**src/rtl/nvdla_sdp_dma_pkg.sv**
```systemverilog
// Shared helpers for the SDP DMA command queue: pointer/count widths,
// occupancy-limit clamp and the push-routing encoding.
package nvdla_sdp_dma_pkg;

  // Where an accepted push lands: straight into the output stage, the
  // prefetch stage, or the storage array behind them.
  typedef enum logic [1:0] {
    PUSH_NONE,
    PUSH_OUT,
    PUSH_MID,
    PUSH_RAM
  } cq_push_dst_e;

  function automatic int unsigned cq_ptr_w(input int unsigned depth);
    return (depth <= 2) ? 1 : $clog2(depth);
  endfunction

  function automatic int unsigned cq_cnt_w(input int unsigned depth);
    return $clog2(depth + 1);
  endfunction

  function automatic int unsigned cq_limit_clamp(input int unsigned limit,
                                                 input int unsigned depth);
    return (limit > depth) ? depth : limit;
  endfunction

endpackage

```
**src/rtl/nvdla_sdp_dma_cq_ram.sv**
```systemverilog
// 1W1R storage array for the command queue, registered read with enable.
// Contents are never reset.
module nvdla_sdp_dma_cq_ram
  import nvdla_sdp_dma_pkg::*;
#(
  parameter int unsigned WIDTH = 16,
  parameter int unsigned DEPTH = 160,
  parameter int unsigned AW    = cq_ptr_w(DEPTH)
) (
  input  logic             nvdla_core_clk,
  input  logic             wr_en,
  input  logic [AW-1:0]    wr_addr,
  input  logic [WIDTH-1:0] wr_data,
  input  logic             rd_en,
  input  logic [AW-1:0]    rd_addr,
  output logic [WIDTH-1:0] rd_data,
  input  logic [31:0]      pwrbus_ram_pd
);

  logic [WIDTH-1:0] mem [DEPTH];

  // Power control is consumed by the hard macro in silicon; nothing to do here.
  logic unused_pwrbus;
  assign unused_pwrbus = ^pwrbus_ram_pd;

  always_ff @(posedge nvdla_core_clk) begin
    if (wr_en) mem[wr_addr] <= wr_data;
    if (rd_en) rd_data <= mem[rd_addr];
  end

endmodule

```
**src/rtl/nvdla_sdp_dma_cq.sv**
```systemverilog
// SDP DMA command queue: first-word-fall-through FIFO built from an output
// register, a prefetch stage and a registered-read RAM, with occupancy limit.
module nvdla_sdp_dma_cq
  import nvdla_sdp_dma_pkg::*;
#(
  parameter int unsigned WIDTH = 16,
  parameter int unsigned DEPTH = 160,
  parameter int unsigned CW    = cq_cnt_w(DEPTH)
) (
  input  logic             nvdla_core_clk,
  input  logic             nvdla_core_rst,
  input  logic             ig2cq_pvld,
  output logic             ig2cq_prdy,
  input  logic [WIDTH-1:0] ig2cq_pd,
  output logic             cq2eg_pvld,
  input  logic             cq2eg_prdy,
  output logic [WIDTH-1:0] cq2eg_pd,
  input  logic             cq_flush,
  input  logic [CW-1:0]    cfg_wr_limit,
  output logic [CW-1:0]    cq_count,
  input  logic [31:0]      pwrbus_ram_pd
);

  localparam int unsigned   AW       = cq_ptr_w(DEPTH);
  localparam logic [AW-1:0] PTR_LAST = AW'(DEPTH - 1);
  localparam logic [CW-1:0] CNT_FULL = CW'(DEPTH);

  logic             clr;
  logic             push;
  logic             pop;
  logic             out_vld;
  logic [WIDTH-1:0] out_pd;
  logic             mid_vld;
  logic             mid_byp;
  logic [WIDTH-1:0] mid_pd;
  logic [WIDTH-1:0] mid_data;
  logic [WIDTH-1:0] ram_rd_data;
  logic [AW-1:0]    wr_ptr;
  logic [AW-1:0]    rd_ptr;
  logic [CW-1:0]    ram_cnt;
  logic [CW-1:0]    count_next;
  logic [CW-1:0]    eff_limit;
  logic             out_free;
  logic             mid_take;
  logic             mid_free;
  logic             rd_en;
  logic             prdy_next;
  logic             ram_wr;
  cq_push_dst_e     push_dst;

  function automatic logic [AW-1:0] ptr_inc(input logic [AW-1:0] p);
    return (p == PTR_LAST) ? '0 : p + AW'(1);
  endfunction

  // Ordering is out -> mid -> RAM -> incoming. A push may skip ahead into
  // out or mid only when everything behind that stage is empty, which keeps
  // strict FIFO order while hiding the RAM read latency.
  always_comb begin
    clr      = nvdla_core_rst | cq_flush;
    push     = ig2cq_pvld & ig2cq_prdy;
    pop      = out_vld & cq2eg_prdy;
    out_free = ~out_vld | pop;
    mid_take = out_free & mid_vld;
    mid_free = ~mid_vld | mid_take;
    rd_en    = mid_free & (ram_cnt != '0);
    mid_data = mid_byp ? mid_pd : ram_rd_data;

    push_dst = PUSH_NONE;
    if (push) begin
      if (out_free && !mid_vld && ram_cnt == '0) push_dst = PUSH_OUT;
      else if (mid_free && ram_cnt == '0)        push_dst = PUSH_MID;
      else                                       push_dst = PUSH_RAM;
    end
    ram_wr = (push_dst == PUSH_RAM) & ~clr;

    count_next = clr ? '0 : cq_count + CW'(push) - CW'(pop);
    eff_limit  = CW'(cq_limit_clamp(32'(cfg_wr_limit), DEPTH));
    prdy_next  = !((count_next == CNT_FULL) ||
                   (eff_limit != '0 && count_next >= eff_limit));
  end

  always_ff @(posedge nvdla_core_clk) begin
    if (clr) begin
      out_vld    <= 1'b0;
      mid_vld    <= 1'b0;
      mid_byp    <= 1'b0;
      wr_ptr     <= '0;
      rd_ptr     <= '0;
      ram_cnt    <= '0;
      cq_count   <= '0;
      ig2cq_prdy <= 1'b1;
    end else begin
      cq_count   <= count_next;
      ig2cq_prdy <= prdy_next;
      if (out_free) out_vld <= mid_vld | (push_dst == PUSH_OUT);
      if (mid_free) mid_vld <= rd_en | (push_dst == PUSH_MID);
      if (rd_en)                      mid_byp <= 1'b0;
      else if (push_dst == PUSH_MID)  mid_byp <= 1'b1;
      if (push_dst == PUSH_RAM) wr_ptr <= ptr_inc(wr_ptr);
      if (rd_en)                rd_ptr <= ptr_inc(rd_ptr);
      ram_cnt <= ram_cnt + CW'(push_dst == PUSH_RAM) - CW'(rd_en);
    end
  end

  always_ff @(posedge nvdla_core_clk) begin
    if (mid_take)                  out_pd <= mid_data;
    else if (push_dst == PUSH_OUT) out_pd <= ig2cq_pd;
    if (push_dst == PUSH_MID)      mid_pd <= ig2cq_pd;
  end

  assign cq2eg_pvld = out_vld;
  assign cq2eg_pd   = out_pd;

  nvdla_sdp_dma_cq_ram #(
    .WIDTH (WIDTH),
    .DEPTH (DEPTH),
    .AW    (AW)
  ) u_ram (
    .nvdla_core_clk (nvdla_core_clk),
    .wr_en          (ram_wr),
    .wr_addr        (wr_ptr),
    .wr_data        (ig2cq_pd),
    .rd_en          (rd_en & ~clr),
    .rd_addr        (rd_ptr),
    .rd_data        (ram_rd_data),
    .pwrbus_ram_pd  (pwrbus_ram_pd)
  );

endmodule
```
**config.mk**
```make
export PLATFORM = ihp-sg13g2
export DESIGN_NAME = nvdla_sdp_dma_cq
export DESIGN_NICKNAME = d
export VERILOG_FILES = /design/src/rtl/nvdla_sdp_dma_pkg.sv /design/src/rtl/nvdla_sdp_dma_cq_ram.sv /design/src/rtl/nvdla_sdp_dma_cq.sv
export SDC_FILE = /design/constraint.sdc
export NUM_CORES = 2
export LEC_CHECK = 0
export BUFFER_PORTS_ARGS = -buffer_cell sg13g2_buf_1
export CELL_PAD_IN_SITES_DETAIL_PLACEMENT = 0
export CELL_PAD_IN_SITES_GLOBAL_PLACEMENT = 1
export CORE_MARGIN = 35
export CORE_UTILIZATION = 36
export DETAILED_ROUTE_END_ITERATION = 8
export MAX_ROUTING_LAYER = Metal4
export PLACE_DENSITY = 0.67
export SYNTH_ARGS = -nofsm -noshare
export SYNTH_HDL_FRONTEND = slang
export SYNTH_SLANG_ARGS = --single-unit
```
**constraint.sdc**
```tcl
create_clock -name nvdla_core_clk -period 2.5 [get_ports nvdla_core_clk]
set_input_delay 0.25 -clock nvdla_core_clk [delete_from_list [all_inputs] [get_ports nvdla_core_clk]]
set_output_delay 0.25 -clock nvdla_core_clk [all_outputs]
set_load 0.03 [all_outputs]
```
# Word level (Yosys, flattened, before mapping)
# Memories as Yosys holds them, arrays and structs flattened. A register that Yosys moved wholly into a read port is not among the register bits.
# Index checks and enable logic that the tools add are counted.
totals:
  ff_bits: 68
  ram_bits: 2560
  inputBits: 61
  out_inout_bits: 26
  mem_count: 1
mem_list:
  columns: ["memory", "depth", "width", "read_ports", "rd_ports_with_merged_regs", "write_ports", "line", "rtl"]
  rows:
  - ["u_ram.mem", 160, 16, 1, 1, 1, "nvdla_sdp_dma_cq_ram.sv:20", "logic [WIDTH-1:0] mem [DEPTH];"]
classes:
  add_sub_neg: 6
  magnitude_cmp: 2
  eq_ne: 6
  muxes: 12
  bitwise_logic: 14
  reduce_logical: 12
op_table:
  columns: ["operator", "count"]
  rows:
  - ["$mux 16", 3]
  - ["$mux 8", 4]
  - ["$eq 8x8->1 const B", 3]
  - ["$add 8x1->8", 2]
  - ["$add 8x1->8 const B", 2]
  - ["$reduce_bool 8->1", 2]
  - ["$sub 8x1->8", 2]
  - ["$ge 8x8->1", 1]
  - ["$gt 8x8->1 const B", 1]
  - ["$logic_not 8->1", 1]
  - ["$and 1x1->1", 6]
  - ["$or 1x1->1", 5]
  - ["$eq 2x2->1 const B", 2]
  - ["$logic_and 1x1->1", 4]
  - ["$mux 2", 2]
  - ["$mux 1", 3]
  - ["$not 1->1", 3]
  - ["$eq 2x1->1 const B", 1]
  - ["$logic_not 1->1", 2]
  - ["$reduce_bool 2->1", 1]
  - ["$reduce_or 2->1", 1]
  - ["$logic_or 1x1->1", 1]

# Depth between registers and ports, before layout
logic_depth:
  ltp_word: 12
  ltp_mapped: 15
  depth_no_buf: 7

# By module
# From an unflattened synthesis, not the netlist that was laid out.
hier_totals:
  cells_unflattened: 8248
  area_unflattened_um2: 229937.0
by_module_without_submodules:
  columns: ["module", "n_inst", "cells_each", "area_per_inst_um2"]
  rows:
  - ["nvdla_sdp_dma_cq_ram", 1, 7806, 222953.6]
  - ["nvdla_sdp_dma_cq", 1, 442, 6983.4]

# Worst setup path before layout
# OpenSTA, ideal clock, no wires.
synth_timing:
  kind: "flip-flop to flip-flop"
  start: "reg out_vld (netlist: cq2eg_pvld)"
  end: "mem u_ram.mem[35][10]"
  setup_ps: 122
  t_arrival_ps: 1766
  slack_ps: 611
  path_stages_with_launch: 16
  path_cell_list: "dfrbpq_1 > buf_8 > nor2b_2 > buf_8 > and2_2 > buf_8 > o21ai_1 > buf_4 > nor4_2 > nand2_1 > buf_4 > buf_16 > nor2_1 > buf_8 > buf_16 > mux2_1"
synth_between:
  elab_chain_len: 12
  elab_cells_between_ends: 15
  classes_between: "eq/ne: 1; mux: 5; bitwise: 6; reduce/logical: 3"
synth_lines:
  columns: ["item", "line", "rtl"]
  rows:
  - ["from (decl)", "nvdla_sdp_dma_cq.sv:31", "logic out_vld;"]
  - ["from (signal assigned)", "nvdla_sdp_dma_cq.sv:95", "if (out_free) out_vld <= mid_vld | (push_dst == PUSH_OUT);"]
  - ["$and 1x1->1 or $not 1->1 (tied branches)", "nvdla_sdp_dma_cq.sv:61, nvdla_sdp_dma_cq.sv:62", null]
  - ["$or 1x1->1 (*)", "nvdla_sdp_dma_cq.sv:62", "out_free = ~out_vld | pop;"]
  - ["$and 1x1->1", "nvdla_sdp_dma_cq.sv:63", "mid_take = out_free & mid_vld;"]
  - ["$or 1x1->1", "nvdla_sdp_dma_cq.sv:64", "mid_free = ~mid_vld | mid_take;"]
  - ["$logic_and 1x1->1", "nvdla_sdp_dma_cq.sv:71", "else if (mid_free && ram_cnt == '0) push_dst = PUSH_MID;"]
  - ["$mux 1", "nvdla_sdp_dma_cq.sv:71", null]
  - ["$mux 2 (*)", "nvdla_sdp_dma_cq.sv:70", "if (out_free && !mid_vld && ram_cnt == '0) push_dst = PUSH_OUT;"]
  - ["$mux 2 (*)", "nvdla_sdp_dma_cq.sv:69", "if (push) begin"]
  - ["$eq 2x2->1 (*)", "nvdla_sdp_dma_cq.sv:74", "ram_wr = (push_dst == PUSH_RAM) & ~clr;"]
  - ["$and 1x1->1 (*)", "nvdla_sdp_dma_cq.sv:74", null]
  - ["$mux 1 (*)", "nvdla_sdp_dma_cq_ram.sv:27", "if (wr_en) mem[wr_addr] <= wr_data;"]
  - ["$mux 1 (implied by the code) (*)", "nvdla_sdp_dma_cq_ram.sv:27", null]
  - ["to (decl)", "nvdla_sdp_dma_cq_ram.sv:20", null]
# Every way passes the cells marked *; elsewhere a longest branch is shown, timed or not.

# Final worst setup path
layout_timing:
  start: "reg ram_cnt[2]"
  end: "reg ram_cnt[5]"
layout_between:
  elab_chain_len: 8
  elab_cells_between_ends: 11
  classes_between: "add/sub: 2; eq/ne: 1; mux: 3; bitwise: 1; reduce/logical: 4"
layout_lines:
  columns: ["item", "line", "rtl"]
  rows:
  - ["from (decl)", "nvdla_sdp_dma_cq.sv:40", "logic [CW-1:0] ram_cnt;"]
  - ["from (signal assigned)", "nvdla_sdp_dma_cq.sv:101", "ram_cnt <= ram_cnt + CW'(push_dst == PUSH_RAM) - CW'(rd_en);"]
  - ["$logic_not 8->1", "nvdla_sdp_dma_cq.sv:70, nvdla_sdp_dma_cq.sv:71", null]
  - ["$logic_and 1x1->1", "nvdla_sdp_dma_cq.sv:71", null]
  - ["$mux 1", "nvdla_sdp_dma_cq.sv:71", null]
  - ["$mux 2", "nvdla_sdp_dma_cq.sv:70", null]
  - ["$mux 2", "nvdla_sdp_dma_cq.sv:69", null]
  - ["$eq 2x2->1", "nvdla_sdp_dma_cq.sv:101", null]
  - ["$add 8x1->8", "nvdla_sdp_dma_cq.sv:101", null]
  - ["$sub 8x1->8 (*)", "nvdla_sdp_dma_cq.sv:101", null]
# Marks and branches as above.
# A chain may end at the register's enable or synchronous reset.

==> reports/summary.json <==
{
  "critPathBufInv": {"value": 24},
  "setup_viol": {"value": 0},
  "r2r-end": {"value": "ram_cnt[5]"},
  "layout_setup_ws": {"value": 0.0231, "unit": "ns"},
  "timing.setup.critical_path_class": {"value": "flop to flop"},
  "drv_fanout": {"value": 7},
  "holdCritStartpoint": {"value": "ig2cq_pd[12]"},
  "worst_ir_drop_vdd": {"value": 11.1, "unit": "mV"},
  "power.share.switching": {"value": 0.167},
  "skew": {"value": 0.0206, "unit": "ns"},
  "internal_power": {"value": 88300, "unit": "µW"},
  "gp_congestion": {"value": 0.605},
  "worst_hold_path.endpoint": {"value": "u_ram.mem[41][12]"},
  "synthDistinctLibCells": {"value": 38},
  "postSynthCellCount": {"value": 7996},
  "largest_net_degree_at_the_start_of_global_routing": {"value": 17},
  "die_width": {"value": 861, "unit": "µm"},
  "die_area": {"value": 741000, "unit": "µm²"},
  "seq_power_share": {"value": 0.552},
  "vias_per_cell": {"value": 6.22},
  "timing.critical_path.fanout_max": {"value": 5},
  "synth.avg_cell_area": {"value": 28.2, "unit": "µm²"},
  "groute.usage.overall": {"value": 0.119},
  "finalSetupTns": {"value": 0, "unit": "ns"},
  "hold_ws": {"value": 0.209, "unit": "ns"},
  "number_of_iterations_in_the_first_detailed_routing_pass": {"value": 5},
  "first_global_vias": {"value": 80300},
  "synth_seq_area_share": {"value": 0.575},
  "timing.hold.worst_path_depth": {"value": 4},
  "grt-ovfl-total": {"value": 0},
  "reg2regPathDepth": {"value": 29},
  "nWellTaps": {"value": 0},
  "violations": {"value": "max-fanout violations"},
  "cts-root-to-sink-buffers": {"value": 4},
  "place_worst_setup_slack": {"value": -0.167, "unit": "ns"},
  "sequential_cell_area": {"value": 130000, "unit": "µm²"},
  "die_y": {"value": 861, "unit": "µm"},
  "start_kind": {"value": "flop"},
  "tritoncts": {"value": "done"},
  "combinational_power_share": {"value": 0.073},
  "routedWlPerCell": {"value": 43.9, "unit": "µm"},
  "cts.sinks": {"value": 2644},
  "rows": {"value": 208},
  "drc": {"value": 0},
  "clockPowerShare": {"value": 0.375},
  "critPathRequiredTime": {"value": 2.88, "unit": "ns"},
  "timing.fmax": {"value": 404, "unit": "MHz"},
  "worst_skew_pair.late_latency": {"value": 0.51, "unit": "ns"},
  "type_of_element_capturing_the_critical_path": {"value": "flop"},
  "post_route_cells_drive_above_1_share": {"value": 0.103},
  "grt_setup_unrepaired": {"value": "true"},
  "worst-endpoint-arrival": {"value": 2.86, "unit": "ns"},
  "drt_iter0_drc": {"value": 3810},
  "cts_htree_levels": {"value": 6},
  "antenna_found_initial": {"value": 22},
  "place_inst": {"value": 11300},
  "tritoncts.num_buffers": {"value": 400},
  "period_utilisation_layout": {"value": 0.991},
  "worstHoldPathType": {"value": "primary input to flop"},
  "layout_min_cycle_time": {"value": 2.48, "unit": "ns"},
  "multi_input_area": {"value": 83500, "unit": "µm²"},
  "static_leakage": {"value": 23.9, "unit": "µW"},
  "report.final.slew_viol_count": {"value": 0},
  "core_area": {"value": 622000, "unit": "µm²"},
  "r2r_start": {"value": "ram_cnt[2]"},
  "final_cell_count_no_fill": {"value": 11800},
  "yosysMostFrequentCell": {"value": "sg13g2_mux2_1"},
  "crit_top_cell": {"value": "sg13g2_buf_1"},
  "start_util": {"value": 0.362},
  "netlist_top_cells_count": {"value": "2,647 x sg13g2_mux2_1, 2,644 x sg13g2_dfrbpq_1, 674 x sg13g2_mux4_1"},
  "cpLargestDelayFamily": {"value": "buffers and inverters"},
  "power.total": {"value": 106000, "unit": "µW"},
  "power.switching": {"value": 17700, "unit": "µW"},
  "finish.net_count": {"value": 11800},
  "synth_seq_cells": {"value": 2644},
  "netlist.area_leader.share": {"value": 0.575},
  "worst_path_max_delay_cell": {"value": "sg13g2_dfrbpq_2"},
  "io_buffers": {"value": 54},
  "p_per_area": {"value": 393, "unit": "nW/µm²"},
  "ys_top_cells_by_area": {"value": "sg13g2_dfrbpq_1 58%, sg13g2_mux2_1 21%, sg13g2_mux4_1 11%"},
  "clk_pin_slew_worst_paths": {"value": 0.03, "unit": "ns"},
  "cap_violations": {"value": 0},
  "fin_hold_viols": {"value": 0},
  "fill_cells": {"value": 34500},
  "grt_pass1_wl": {"value": 727000, "unit": "µm"},
  "dominantRegCellSynth": {"value": "sg13g2_dfrbpq_1"},
  "synth_top_cell_by_area": {"value": "sg13g2_dfrbpq_1"},
  "worst-slew-pin-transition": {"value": 0.744, "unit": "ns"},
  "register_to_register_setup_slack": {"value": 0.02, "unit": "ns"},
  "mappedNetlistArea": {"value": 225000, "unit": "µm²"},
  "total_number_of_vias": {"value": 73200},
  "status": {"value": "finished, violations left"},
  "totalWireLength": {"value": 517000, "unit": "µm"},
  "max-slew-margin-rel": {"value": 0.703},
  "syn2layout_area_growth": {"value": 20.0, "unit": "%"},
  "yosys_warnings": {"value": 1},
  "clockRootBuffer": {"value": "sg13g2_buf_16"},
  "place_hpwl": {"value": 399000, "unit": "µm"},
  "antenna_violating_nets_left": {"value": 0},
  "critical_path.max_stage_delay": {"value": 0.20, "unit": "ns"},
  "io-pin-count": {"value": 87}
}
[cell type report]
class | instances | share of cell area
multi-input combinational | 4350 | 0.309
sequential | 2644 | 0.480
inverter | 21 | 0.000423
tie | 2644 | 0.0710
clock buffer | 453 | 0.0761
clock inverter | 2 | 0.0000537
antenna | 16 | 0.000322
timing repair buffer | 1641 | 0.0635
[flip-flops by register name, indices dropped and copies added (netlist names)]
signal and flops:
rd_ptr 8, cq_count 8, u_ram.mem 2560, mid_vld 1, ig2cq_prdy 1, u_ram.rd_data 16
mid_byp 1, mid_pd 16, cq2eg_pd 16, ram_cnt 8, cq2eg_pvld 1, wr_ptr 8
[worst register-to-register path, delay by kind of cell, from the launching register on]
| family | cells | stage delay [ns] |
|---|---|---|
| buffers and inverters | 24 | 1.66 |
| DFF | 1 | 0.20 |
| xor gates and xnor gates | 1 | 0.11 |
| AOI/OAI and AO/OA | 1 | 0.04 |
| and+or+nand+nor | 3 | 0.33 |
[per-layer routing]
layer / global-route usage / vias to the layer above / routed length [µm]
Metal4: 0.00253 / 0 / 11800
Metal5: - / - / 0
Metal1: - / 37100 / -
Metal2: 0.208 / 35000 / 276000
Metal3: 0.141 / 1079 / 229000
[worst max-delay path by stage]
stage	from	endpoint	slack, ns	cells after the start
floorplan	cq2eg_pvld	u_ram.mem[35][10]	0.61	15
global placement	cq2eg_prdy	u_ram.mem[21][6]	-0.19	10
detailed placement	cq2eg_prdy	u_ram.mem[21][2]	-0.17	10
CTS	ram_cnt[2]	u_ram.mem[97][15]	0.0004	13
global route	ram_cnt[2]	ram_cnt[5]	-0.18	29
finish	ram_cnt[2]	ram_cnt[5]	0.02	29
[timing repair]
item                       CTS  global route
pin swaps                    6             6
hold endpoints to repair     7             0
hold buffers                 8             0
setup endpoints to repair  383          1334
setup buffers                7            34
resized for setup           13            56
[power groups by stage]
stage	sequential [µW]	combinational (µW)	clock, µW
after CTS	58600	7520	39900
after global placement	59000	7470	0
final	58600	7730	39700
after global routing	58600	8280	41400
after detailed placement	59000	7490	0
after floorplan	58900	5140	0
[cells by family (layout without fill, tap and decap cells)]
family                    count (synthesis)  after routing  share of synthesized area
xor gates and xnor gates                 23             23                    0.00148
DFF                                    2644           2644                      0.575
muxes                                  3321           3321                      0.327
and+or+nand+nor                         619            619                     0.0233
AOI/OAI and AO/OA                       387            387                     0.0181
buffers and inverters                  1001           2117                     0.0542
other                                     1           2660                  0.0000322
[through the flow]
| step | cell area [µm²] | util |
|---|---|---|
| 2_1_floorplan | 244000 | - |
| 3_3_place_gp | 249000 | 0.400 |
| 3_5_place_dp | 249000 | 0.400 |
| 4_1_cts | 270000 | 0.434 |
| 5_1_grt | 270000 | 0.434 |
| 6_report | 270000 | 0.435 |
[cell usage in the layout, fill, tap and decap left out, drive strengths merged, types with 38 or more instances in the layout]
cell type     n
a22oi       230
tiehi      2644
o21ai        51
a21oi        76
mux4        674
dfrbpq     2644
nand2       109
nand4        41
buf        2086
nand3        38
mux2       2647
nor2        266
No activity file was read; power rests on OpenSTA's default activity.
